## config.mk

```make
export PLATFORM = ihp-sg13g2
export DESIGN_NAME = ov7670_cfg_sequencer
export DESIGN_NICKNAME = d
export VERILOG_FILES = /design/src/rtl/ov7670_cfg_pkg.sv /design/src/rtl/ov7670_cfg_rom.sv /design/src/rtl/ov7670_cfg_sequencer.sv
export SDC_FILE = /design/constraint.sdc
export NUM_CORES = 1
export LEC_CHECK = 0
export ABC_CLOCK_PERIOD_IN_PS = 1900
export BUFFER_PORTS_ARGS = -buffer_cell sg13g2_buf_2
export CAP_MARGIN = 0
export CORE_AREA = 24 24 204 207
export DETAILED_ROUTE_END_ITERATION = 16
export DIE_AREA = 0 0 228 231
export PLACE_DENSITY_LB_ADDON = 0.08
export SYNTH_ARGS = -nofsm -noshare
export SYNTH_HDL_FRONTEND = slang
export SYNTH_SLANG_ARGS = --single-unit
```

## constraint.sdc

```tcl
create_clock -name clk -period 1.9 [get_ports clk]
set_input_delay 0.095 -clock clk [delete_from_list [all_inputs] [get_ports clk]]
set_output_delay 0.095 -clock clk [all_outputs]
set_load 0.02 [all_outputs]
```

## src/rtl/ov7670_cfg_pkg.sv

```systemverilog
// rtl/ov7670_cfg_pkg.sv - shared types and constants for the OV7670 configuration sequencer
package ov7670_cfg_pkg;

  typedef enum logic [3:0] {
    IDLE,
    PWRUP_WAIT,
    FETCH,
    DECODE,
    ISSUE,
    WAIT_DONE,
    DELAY,
    DONE,
    ERROR
  } cfg_state_t;

  localparam logic [15:0] END_MARK   = 16'hFFFF;
  localparam logic [7:0]  DELAY_ADDR = 8'hFF;

  typedef struct packed {
    logic [7:0] addr;
    logic [7:0] data;
  } cfg_entry_t;

endpackage

```

## src/rtl/ov7670_cfg_rom.sv

```systemverilog
// rtl/ov7670_cfg_rom.sv - OV7670 register table; {addr, data} per entry, FFnn = nn ms delay, FFFF = end
module ov7670_cfg_rom
  import ov7670_cfg_pkg::*;
#(
  parameter int IDX_W = 7
) (
  input  logic [IDX_W-1:0] idx,
  output cfg_entry_t       entry
);

  always_comb begin
    entry = END_MARK;
    case (idx)
      IDX_W'(0): entry = 16'h1280;  // COM7 soft reset
      IDX_W'(1): entry = 16'hFF0A;  // let the sensor settle after reset
      IDX_W'(2): entry = 16'h1204;  // COM7 RGB output
      IDX_W'(3): entry = 16'hFF00;
      IDX_W'(4): entry = 16'h1100;  // CLKRC no prescale
      IDX_W'(5): entry = END_MARK;
      default:   entry = END_MARK;
    endcase
  end

endmodule

```

## src/rtl/ov7670_cfg_sequencer.sv

```systemverilog
// rtl/ov7670_cfg_sequencer.sv - walks the OV7670 register table and feeds the SCCB write engine
// Optional: define CFG_RETRY_EN to re-issue NACKed writes up to MAX_RETRY times.
module ov7670_cfg_sequencer
  import ov7670_cfg_pkg::*;
#(
  parameter int TICKS_PER_MS   = 100000,
  parameter int PWRUP_DELAY_MS = 2,
  parameter int ROM_DEPTH      = 128,
  parameter int IDX_W          = 7,
  parameter int MAX_RETRY      = 3,
  parameter int AUTO_START     = 1
) (
  input  logic             clk,
  input  logic             reset,
  input  logic             start,
  output logic             sccb_req,
  output logic [7:0]       sccb_reg_addr,
  output logic [7:0]       sccb_reg_data,
  input  logic             sccb_ack,
  input  logic             sccb_done,
  input  logic             sccb_nack,
  output logic             cfg_busy,
  output logic             cfg_done,
  output logic             cfg_error,
  output logic [IDX_W-1:0] cfg_index
);

  localparam int               CNT_W       = $clog2(255 * TICKS_PER_MS + 1);
  localparam logic [CNT_W-1:0] TICKS       = CNT_W'(TICKS_PER_MS);
  localparam logic [CNT_W-1:0] PWRUP_LAST  = CNT_W'(PWRUP_DELAY_MS * TICKS_PER_MS - 1);
  localparam logic [IDX_W-1:0] LAST_IDX    = IDX_W'(ROM_DEPTH - 1);
  localparam cfg_state_t       RESET_STATE = (AUTO_START != 0) ? PWRUP_WAIT : IDLE;

  cfg_state_t       state_q, state_d;
  logic [CNT_W-1:0] cnt_q, cnt_d;
  logic [IDX_W-1:0] idx_q, idx_d;
  cfg_entry_t       entry_q, rom_entry;
  logic [7:0]       addr_q, addr_d, data_q, data_d;
  logic             req_d, busy_d, done_d, err_d;
  logic             advance, write_end;
  logic [CNT_W-1:0] delay_ticks;

`ifdef CFG_RETRY_EN
  localparam int RETRY_W = (MAX_RETRY > 0) ? $clog2(MAX_RETRY + 1) : 1;
  logic [RETRY_W-1:0] retry_q, retry_d;
`endif

  ov7670_cfg_rom #(.IDX_W(IDX_W)) u_rom (
    .idx   (idx_q),
    .entry (rom_entry)
  );

  assign delay_ticks = CNT_W'(entry_q.data) * TICKS;

  always_comb begin
    state_d   = state_q;
    cnt_d     = cnt_q;
    idx_d     = idx_q;
    addr_d    = addr_q;
    data_d    = data_q;
    advance   = 1'b0;
    write_end = 1'b0;
`ifdef CFG_RETRY_EN
    retry_d   = retry_q;
`endif
    case (state_q)
      IDLE: begin
        if (start) begin
          state_d = PWRUP_WAIT;
          cnt_d   = '0;
        end
      end
      PWRUP_WAIT: begin
        if (cnt_q == PWRUP_LAST) begin
          state_d = FETCH;
          cnt_d   = '0;
        end else begin
          cnt_d = cnt_q + CNT_W'(1);
        end
      end
      FETCH: state_d = DECODE;
      DECODE: begin
        if (entry_q == END_MARK) begin
          state_d = DONE;
        end else if (entry_q.addr == DELAY_ADDR) begin
          if (entry_q.data == 8'h00) begin
            advance = 1'b1;
          end else begin
            cnt_d   = delay_ticks - CNT_W'(1);
            state_d = DELAY;
          end
        end else begin
          addr_d  = entry_q.addr;
          data_d  = entry_q.data;
          state_d = ISSUE;
        end
      end
      ISSUE: begin
        // an engine that finishes in the same cycle it accepts skips WAIT_DONE
        if (sccb_ack) begin
          if (sccb_done) write_end = 1'b1;
          else           state_d   = WAIT_DONE;
        end
      end
      WAIT_DONE: begin
        if (sccb_done) write_end = 1'b1;
      end
      DELAY: begin
        if (cnt_q == '0) advance = 1'b1;
        else             cnt_d   = cnt_q - CNT_W'(1);
      end
      DONE: begin
        if (start) begin
          idx_d   = '0;
          state_d = FETCH;
        end
      end
      ERROR: begin
        if (start) begin
          idx_d   = '0;
`ifdef CFG_RETRY_EN
          retry_d = '0;
`endif
          state_d = FETCH;
        end
      end
      default: state_d = IDLE;
    endcase

    if (write_end) begin
      if (!sccb_nack) begin
        advance = 1'b1;
`ifdef CFG_RETRY_EN
        retry_d = '0;
`endif
      end else begin
`ifdef CFG_RETRY_EN
        if (retry_q < RETRY_W'(MAX_RETRY)) begin
          retry_d = retry_q + RETRY_W'(1);
          state_d = ISSUE;
        end else begin
          state_d = ERROR;
        end
`else
        state_d = ERROR;
`endif
      end
    end

    // the last table slot finishes the run instead of wrapping the index
    if (advance) begin
      if (idx_q == LAST_IDX) begin
        state_d = DONE;
      end else begin
        idx_d   = idx_q + IDX_W'(1);
        state_d = FETCH;
      end
    end

    req_d  = (state_d == ISSUE);
    busy_d = state_d inside {PWRUP_WAIT, FETCH, DECODE, ISSUE, WAIT_DONE, DELAY};
    done_d = (state_d == DONE);
    err_d  = (state_d == ERROR);
  end

  always_ff @(posedge clk or posedge reset) begin
    if (reset) begin
      state_q   <= RESET_STATE;
      cnt_q     <= '0;
      idx_q     <= '0;
      entry_q   <= '0;
      addr_q    <= '0;
      data_q    <= '0;
      sccb_req  <= 1'b0;
      cfg_busy  <= 1'b0;
      cfg_done  <= 1'b0;
      cfg_error <= 1'b0;
    end else begin
      state_q   <= state_d;
      cnt_q     <= cnt_d;
      idx_q     <= idx_d;
      if (state_q == FETCH) entry_q <= rom_entry;
      addr_q    <= addr_d;
      data_q    <= data_d;
      sccb_req  <= req_d;
      cfg_busy  <= busy_d;
      cfg_done  <= done_d;
      cfg_error <= err_d;
    end
  end

`ifdef CFG_RETRY_EN
  always_ff @(posedge clk or posedge reset) begin
    if (reset) retry_q <= '0;
    else       retry_q <= retry_d;
  end
`endif

  assign sccb_reg_addr = addr_q;
  assign sccb_reg_data = data_q;
  assign cfg_index     = idx_q;

endmodule
```

==> results.toml, run 1 <==
[setup_path]
startpoint_type = "flop"
path_max_fanout = 8
cp.arrival_ps = 1760
critical_path_class = "flop to flop"
worstReg2RegEnd = "cnt_q[20]$_DFFE_PP0P_"
reg2reg_depth = 8
rrSetupSlack_ps = 200
crit_path_end_kind = "flop"
timing.rr.start = "cnt_q[0]$_DFFE_PP0P_"
required_ps = 1960

[min_path]
min_path_type = "input pin to flop"
hold_end = "cfg_error$_DFF_PP0_"
holdPathStages = 2
hp-start = "start"

[synth]
synthDistinctLibCells = 35
synth_cells = 587
netlist_area_mm2 = 0.007998
seq_area_frac_synth_pct = 33.69
synth-seq-cells = 55
syn_nets = 593
postSynthAreaPerCell_um2 = 13.63
yosysWarnings = 1
ys.flop_type = "dfrbpq_1"

[detailed_routing]
drt_first_pass_iters = 4
drc = 0
avgRoutedWirePerCell_um = 32.82
dr_wl_metal3_um = 9926
wl_metal4_um = 559
metal2Wirelength_um = 10290
vias = 4369
vias_per_cell = 6.902
drtIter0Drc = 239
wl_um = 20780
drtAntennaViolNets = 0

[sta]
skew_ps = 5.249
hold_viol_final = 0
slew_headroom_pct = 86.71
worst_slew_pin_slew_ps = 333.2
max_freq_ghz = 0.5876
fin_setup_tns_ps = 0
rsz0062_at_grt = "false"
fin_crit_ps = 1702
finalSetupViolCount = 0
drv_slew = 0
drv_fanout = 0
finalCritPeriodShare_pct = 89.57

[cells_and_area]
stdcell_count = 633
drive_gt1_share_pct = 9.795
diodes = 0
nFillCells = 2298
syn2layout_area_growth_pct = 2.223
fin_nets = 640

[grt]
grtUsageTotal_pct = 5.339
first_global_vias = 4540
grt_pass1_wl_um = 31670
antenna_found_initial = 0
grt_max_degree = 9
overflow = 0

[clock_tree]
post_cts_resized = 0
cts_made_buffers = 9
postCtsSetupRepairBufs = 0
clkTransAtPathRegs_ps = 30
clkLatencyLatePin_ps = 190
cts_tree = "done"
cts_buffer_depth = 2
clock_sinks = 55
cts_hold_buf = 0
clockRootBuffer = "buf_8"
h-tree-depth = 3

[die]
n_tap_cell = 0
coreArea_mm2 = 0.03198
dieArea_mm2 = 0.05267
die_h_um = 231
rows = 47
ios = 33
die_w_um = 228
start_util_pct = 25.01

[place]
hpwl_um = 16680
portBuffers = 32
place_inst = 623
place.gp.congestion = 0.4821

[pwr]
p_sw_w = 0.002627
p_per_area_mw_per_mm2 = 763.1
swShare_pct = 42.10
power.internal_w = 0.003611
seqPwrFrac_pct = 38.9
ir_drop_uv = 6221
leakagePower_nw = 1501
p_comb_share_pct = 50.2
clock_power_share_pct = 10.9

[flow_run]
maxCapViolCount = 0

[outcome]
status = "complete, no violations"
logic make-up (layout without fill, tap and decap cells):
logic type      after synthesis  count (layout)  share of synthesized area (%)
compound gates              167             167                          21.25
xor+xnor                     16              16                          2.904
buf+inv                     104             150                          13.48
flops                        55              55                          33.69
mux                           3               3                         0.9303
simple gates                242             242                          27.75
worst max path at each step:
| stage | from | endpoint | slack, ps |
|---|---|---|---|
| after floorplan | entry_q[6]$_DFFE_PP0P_ | cnt_q[15]$_DFFE_PP0P_ | 490 |
| after global placement | cnt_q[2]$_DFFE_PP0P_ | cnt_q[20]$_DFFE_PP0P_ | 190 |
| after detailed placement | cnt_q[0]$_DFFE_PP0P_ | cnt_q[6]$_DFFE_PP0P_ | 230 |
| after CTS | cnt_q[2]$_DFFE_PP0P_ | cnt_q[20]$_DFFE_PP0P_ | 200 |
| after global routing | cnt_q[2]$_DFFE_PP0P_ | cnt_q[16]$_DFFE_PP0P_ | 10 |
| final | cnt_q[0]$_DFFE_PP0P_ | cnt_q[20]$_DFFE_PP0P_ | 200 |
cell usage after synthesis, types with 7 or more instances:
cell type | number | area share (%)
buf_4 | 15 | 2.7
nand2b_1 | 9 | 1.0
inv_1 | 36 | 2.5
nor2_1 | 42 | 3.8
dfrbpq_1 | 55 | 34
a221oi_1 | 16 | 2.9
buf_8 | 11 | 3.2
buf_1 | 27 | 2.5
a21oi_1 | 38 | 4.3
nand2_1 | 60 | 5.4
nand3_1 | 26 | 2.9
and3_1 | 7 | 1.1
nand4_1 | 10 | 1.4
nor3_1 | 26 | 2.9
and2_1 | 13 | 1.5
xnor2_1 | 16 | 2.9
nor2b_1 | 14 | 1.6
o21ai_1 | 72 | 8.2
buf_2 | 13 | 1.5
a21o_1 | 13 | 2.1
a22oi_1 | 28 | 3.8
state kept, by name, indices dropped and copies added (netlist names), 3 cells and up:
name,flops
entry_q,8
state_q,3
sccb_reg_data,4
cfg_index,7
cnt_q,25
sccb_reg_addr,4
power groups by stage:
stage	clock (W)	sequential [W]	combinational, W
after global routing	0.000755	0.00247	0.00352
after detailed placement	0	0.00244	0.00316
after floorplan	0	0.00240	0.00247
after CTS	0.000714	0.00243	0.00318
after global placement	0	0.00245	0.00321
final	0.000680	0.00242	0.00313
critical path, cell delays in order (launching register included):
cell and delay (ps):
dfrbpq_1 250, nand3_1 240, buf_1 180, or3_1 250, nor3_2 240, a21oi_1 110, nand2b_1 110, a22oi_1 120
o21ai_1 70
placed cells by master (no fill, tap or decap), drive strengths merged, types with 5 or more instances in the layout:
| cell | instances |
|---|---|
| nor3 | 29 |
| o21ai | 72 |
| dfrbpq | 55 |
| nor2b | 15 |
| a21oi | 38 |
| xnor2 | 16 |
| and3 | 7 |
| nand4 | 10 |
| a221oi | 16 |
| nand2b | 9 |
| nand2 | 62 |
| and4 | 5 |
| a22oi | 28 |
| nand3 | 26 |
| and2 | 13 |
| inv | 37 |
| buf | 113 |
| nor4 | 10 |
| a21o | 13 |
| nor2 | 42 |
| or4 | 5 |
cell type report:
cell class	instances	area (µm²)	share of cell area, %
Sequential cell	55	2694	32.96
Inverter	36	196.0	2.397
Multi-Input combinational cell	428	4226	51.69
Clock inverter	1	5.443	0.06658
Timing Repair Buffer	104	841.9	10.30
Clock buffer	9	212.3	2.597
per-stage QoR:
step	hold WS [ps]	setup WS [ps]	power [W]	util, %	cell area [µm²]
floorplan	210.4	494.0	0.004871	-	7998
global placement	276.2	193.8	0.005655	24.89	7958
detailed placement	277.9	227.5	0.005609	24.89	7958
CTS	84.35	196.2	0.006322	25.57	8176
global route	90.30	11.75	0.006747	25.57	8176
finish	105.1	198.2	0.006239	25.57	8176
metal layers:
layer / GRT usage [%] / vias to the layer above / part of all wire, %
Metal1: - / 2177 / -
Metal2: 12.17 / 2115 / 50
Metal3: 9.366 / 77 / 48
Metal4: 0.04912 / 0 / 2.7
Metal5: 0 / - / 0
Note: power is estimated with default switching activity, not from simulation.
==> inputs of run 2 (changes only) <==
--- a/config.mk
+++ b/config.mk
@@ -11,7 +11,7 @@
 export CORE_AREA = 24 24 204 207
 export DETAILED_ROUTE_END_ITERATION = 16
 export DIE_AREA = 0 0 228 231
-export PLACE_DENSITY_LB_ADDON = 0.08
+export PLACE_DENSITY_LB_ADDON = 0.25
 export SYNTH_ARGS = -nofsm -noshare
 export SYNTH_HDL_FRONTEND = slang
 export SYNTH_SLANG_ARGS = --single-unit
==> results.toml, run 2 (synthesis results as in run 1) <==
[outcome]
status = "complete, no violations"

[sta]
drv_slew = 0
finalCritPeriodShare_pct = 89.43
skew_ps = 3.350
hold_viol_final = 0
max_freq_ghz = 0.5885
drv_fanout = 0
finalSetupViolCount = 0
fin_crit_ps = 1699
rsz0062_at_grt = "false"
fin_setup_tns_ps = 0
fin_hold_ws_ps = 135.4
worst_slew_pin_slew_ps = 320.9
slew_headroom_pct = 87.20

[clock_tree]
clockRootBuffer = "buf_8"
cts_tree = "done"
clkTransAtPathRegs_ps = 30
postCtsSetupRepairBufs = 0
cts_buffer_depth = 2
h-tree-depth = 3
clock_sinks = 55
clkLatencyLatePin_ps = 180
cts_made_buffers = 9

[pwr]
p_sw_w = 0.002549
p_comb_share_pct = 49.5
p_per_area_mw_per_mm2 = 754.9
clock_power_share_pct = 10.6
seqPwrFrac_pct = 40.0
ir_drop_uv = 6652
swShare_pct = 41.49
power.internal_w = 0.003593
leakagePower_nw = 1508

[setup_path]
crit_path_end_kind = "flop"
cp.arrival_ps = 1770
path_max_fanout = 8
startpoint_type = "flop"
critical_path_class = "flop to flop"
required_ps = 1970

[place]
portBuffers = 32
hpwl_um = 15220
place.gp.congestion = 0.5112

[die]
rows = 47
n_tap_cell = 0
dieArea_mm2 = 0.05267
start_util_pct = 25.01
die_w_um = 228
ios = 33
die_h_um = 231
coreArea_mm2 = 0.03198

[cells_and_area]
syn2layout_area_growth_pct = 1.747
largest_reg_flops = 25
fin_nets = 634
diodes = 0
regMostFlops = "cnt_q"
nFillCells = 2267
final_cell_mix = "72 x o21ai_1, 60 x nand2_1, 59 x buf_1"
drive_gt1_share_pct = 9.569
layout_commonest_cell = "o21ai_1"

[detailed_routing]
avgRoutedWirePerCell_um = 30.41
drc = 0
drt_first_pass_iters = 4
drtAntennaViolNets = 0
vias = 4322
vias_per_cell = 6.893
drtIter0Drc = 229
wl_um = 19070

[grt]
antenna_found_initial = 0
grt_max_degree = 9
overflow = 0
grtUsageTotal_pct = 4.762
grt_pass1_wl_um = 28920
first_global_vias = 4421

[flow_run]
maxCapViolCount = 0

[min_path]
min_path_type = "input pin to flop"
-- run 2: changes by cell type in the layout (fill, tap and decap cells not counted) --
cell and delta:
nor4_1 -1, buf_2 -3, nor4_2 +1, buf_1 -3
-- run 2: final cells by class --
type	count	area, µm²	area share (%)
clock buffers	9	212.3	2.609
flip-flops and latches	55	2694	33.11
inverters	36	196.0	2.408
repair buffers	98	792.9	9.744
multi-input cells	428	4237	52.06
clock inverters	1	5.443	0.06689
-- run 2: power groups by stage --
stage	Clock [W]	Sequential [W]	Combinational (W)
finish	0.000649	0.00245	0.00304
global route	0.000713	0.00251	0.00337
CTS	0.000674	0.00246	0.00303
detailed placement	0	0.00247	0.00302
global placement	0	0.00246	0.00303
floorplan	0	0.00240	0.00247
-- run 2: repair_timing --
action,CTS,global route
hold buffers,0,0
setup endpoints to repair,0,2
endpoints found under the hold margin,0,0
resized for setup,0,1
-- run 2: worst max-delay path: stages (launching register included) --
cell and delay (ps):
dfrbpq_1 240, or4_1 300, nor4_2 160, nand4_1 140, buf_1 180, nand2_1 90
buf_1 180, nand2_1 130, o21ai_1 120, nor2b_1 50
-- run 2: metal layers --
| metal | routed length, µm | track usage (%) |
|---|---|---|
| Metal2 | 9233 | 10.74 |
| Metal3 | 9120 | 8.365 |
| Metal4 | 714 | 0.1392 |
| Metal5 | 0 | 0 |
-- run 2: path summary, 6_finish.rpt --
check	from	end	slack, ps	cells after the start
hold / removal	start	cfg_error$_DFF_PP0_	140	2
min in group asynchronous	reset	sccb_reg_addr[0]$_DFFE_PP0P_	230	2
setup reg to reg	cnt_q[21]$_DFFE_PP0P_	cfg_index[1]$_DFF_PP0_	200	9
max in group asynchronous	reset	entry_q[7]$_DFFE_PP0P_	1170	4
setup / recovery	cnt_q[21]$_DFFE_PP0P_	cfg_index[1]$_DFF_PP0_	200	9
hold reg to reg	sccb_reg_data[2]$_DFFE_PP0P_	sccb_reg_data[2]$_DFFE_PP0P_	290	2
-- run 2: per-stage QoR --
stage / instance area, µm² / power [W] / std cells / util (%) / setup WS, ps
floorplan: 7998 / 0.004871 / 587 / - / 494.0
finish: 8138 / 0.006143 / 627 / 25.45 / 200.8
detailed placement: 7909 / 0.005494 / 617 / 24.73 / 154.3
global placement: 7909 / 0.005487 / 617 / 24.73 / 159.1
CTS: 8127 / 0.006165 / 627 / 25.41 / 149.4
global route: 8138 / 0.006590 / 627 / 25.45 / 77.27
==> inputs of run 3 (changes only) <==
--- a/config.mk
+++ b/config.mk
@@ -8,9 +8,9 @@
 export ABC_CLOCK_PERIOD_IN_PS = 1900
 export BUFFER_PORTS_ARGS = -buffer_cell sg13g2_buf_2
 export CAP_MARGIN = 0
-export CORE_AREA = 24 24 204 207
+export CORE_AREA = 24 24 167 170
 export DETAILED_ROUTE_END_ITERATION = 16
-export DIE_AREA = 0 0 228 231
+export DIE_AREA = 0 0 191 194
 export PLACE_DENSITY_LB_ADDON = 0.25
 export SYNTH_ARGS = -nofsm -noshare
 export SYNTH_HDL_FRONTEND = slang
==> results.toml, run 3 (synthesis results as in run 1) <==
[die]
rows = 37
n_tap_cell = 0
die_w_um = 191
die_h_um = 194
ios = 33
coreArea_mm2 = 0.01994
start_util_pct = 40.11
dieArea_mm2 = 0.03705

[clock_tree]
clkTransAtPathRegs_ps = 30
clockRootBuffer = "buf_8"
post_cts_resized = 0
cts_tree = "done"
h-tree-depth = 3
cts_made_buffers = 9
postCtsSetupRepairBufs = 0
cts_hold_buf = 0
clock_sinks = 55
clkLatencyLatePin_ps = 180
cts_buffer_depth = 2

[grt]
grt_max_degree = 9
grtUsageTotal_pct = 6.477
first_global_vias = 4310
overflow = 0
grt_pass1_wl_um = 27900
antenna_found_initial = 0

[place]
portBuffers = 32
hpwl_um = 14110
place_inst = 615
dpl_cell_area_mm2 = 0.007923
place.gp.congestion = 0.5024

[sta]
drv_fanout = 0
slew_headroom_pct = 86.64
hold_viol_final = 0
fin_setup_tns_ps = 0
fin_crit_ps = 1729
finalSetupViolCount = 0
skew_ps = 5.709
rsz0062_at_grt = "false"
worst_slew_pin_slew_ps = 335.0
max_freq_ghz = 0.5783
finalCritPeriodShare_pct = 91.01
drv_slew = 0

[cells_and_area]
final_util_pct = 40.83
syn2layout_area_growth_pct = 1.792
drive_gt1_share_pct = 9.440
diodes = 0
largest_reg_flops = 25
fin_nets = 632
final_cell_area_mm2 = 0.008141
layout_commonest_cell = "o21ai_1"
regMostFlops = "cnt_q"
final_cell_mix = "72 x o21ai_1, 60 x nand2_1, 57 x buf_1"
stdcell_count = 625

[setup_path]
cp.arrival_ps = 1790
rrSetupSlack_ps = 170
reg2reg_depth = 9
worst_path_max_delay_cell = "or3_1"
critPathMaxStageDelay_ps = 300
crit_path_end_kind = "flop"
path_max_fanout = 8
path_common_cell = "o21ai_1"
path_cells = "or3_1 -> nor3_2 -> nand4_1 -> buf_2 -> and2_1 -> buf_8 -> buf_1 -> o21ai_1 -> o21ai_1"
worstReg2RegEnd = "cnt_q[0]$_DFFE_PP0P_"
startpoint_type = "flop"
critical_path_class = "flop to flop"
required_ps = 1960
timing.rr.start = "cnt_q[0]$_DFFE_PP0P_"

[pwr]
p_per_area_mw_per_mm2 = 754.5
ir_drop_uv = 6892
clock_power_share_pct = 10.5
swShare_pct = 40.80
power.internal_w = 0.003636
seqPwrFrac_pct = 40.0
p_comb_share_pct = 49.5
leakagePower_nw = 765.2
p_sw_w = 0.002507
p_total_w = 0.006143

[detailed_routing]
drtIter0Drc = 323
drtAntennaViolNets = 0
wl_um = 17670
avgRoutedWirePerCell_um = 28.26
vias = 4366
drc = 0
vias_per_cell = 6.986
drt_first_pass_iters = 4

[min_path]
hp-start = "start"
min_path_type = "input pin to flop"
holdPathStages = 2
hold_end = "cfg_error$_DFF_PP0_"

[outcome]
status = "complete, no violations"

[flow_run]
maxCapViolCount = 0
## run 3: layout make-up
class                           instances  area (µm²)
Multi-Input combinational cell        428        4226
Fill cell                            1288       11800
Inverter                               36       196.0
Sequential cell                        55        2694
Clock inverter                          1       5.443
Clock buffer                            9       212.3
Timing Repair Buffer                   96       807.4
## run 3: worst max-delay path by stage
stage                           start                     to  slack, ps
6_report         cnt_q[0]$_DFFE_PP0P_   cnt_q[0]$_DFFE_PP0P_        170
5_1_grt          cnt_q[0]$_DFFE_PP0P_   cnt_q[4]$_DFFE_PP0P_         30
4_1_cts          cnt_q[0]$_DFFE_PP0P_  cnt_q[15]$_DFFE_PP0P_        180
3_5_place_dp     cnt_q[0]$_DFFE_PP0P_  cnt_q[15]$_DFFE_PP0P_        180
3_3_place_gp     cnt_q[0]$_DFFE_PP0P_  cnt_q[15]$_DFFE_PP0P_        250
2_1_floorplan  entry_q[6]$_DFFE_PP0P_  cnt_q[15]$_DFFE_PP0P_        490
## run 3: layer usage
metal	wire (µm)	share of wire [%]	GRT usage (%)	vias to the layer above
Metal1	-	-	-	2171
Metal2	8570	49	15.77	2030
Metal3	8200	46	10.62	162
Metal4	876	5.0	0.1227	3
Metal5	18	0.10	0	-
## run 3: metrics by stage
stage / hold slack (ps) / setup WS [ps]
2_1_floorplan: 210.4 / 494.0
3_3_place_gp: 274.6 / 251.9
3_5_place_dp: 281.5 / 184.1
4_1_cts: 108.8 / 184.5
5_1_grt: 112.3 / 32.89
6_report: 114.6 / 170.8
## run 3: power groups by stage
stage	sequential, W	clock [W]	combinational (W)
after floorplan	0.00240	0	0.00247
after CTS	0.00245	0.000664	0.00303
after detailed placement	0.00247	0	0.00301
after global routing	0.00250	0.000694	0.00337
final	0.00245	0.000647	0.00304
after global placement	0.00246	0	0.00301
## run 3: worst max-delay path: cells and delay by family, from the launching register on
kind                   cells  cell delay [ps]
and+or+nand+nor            4              890
AOI/OAI and AO/OA          2              110
buffers and inverters      3              360
DFF                        1              250
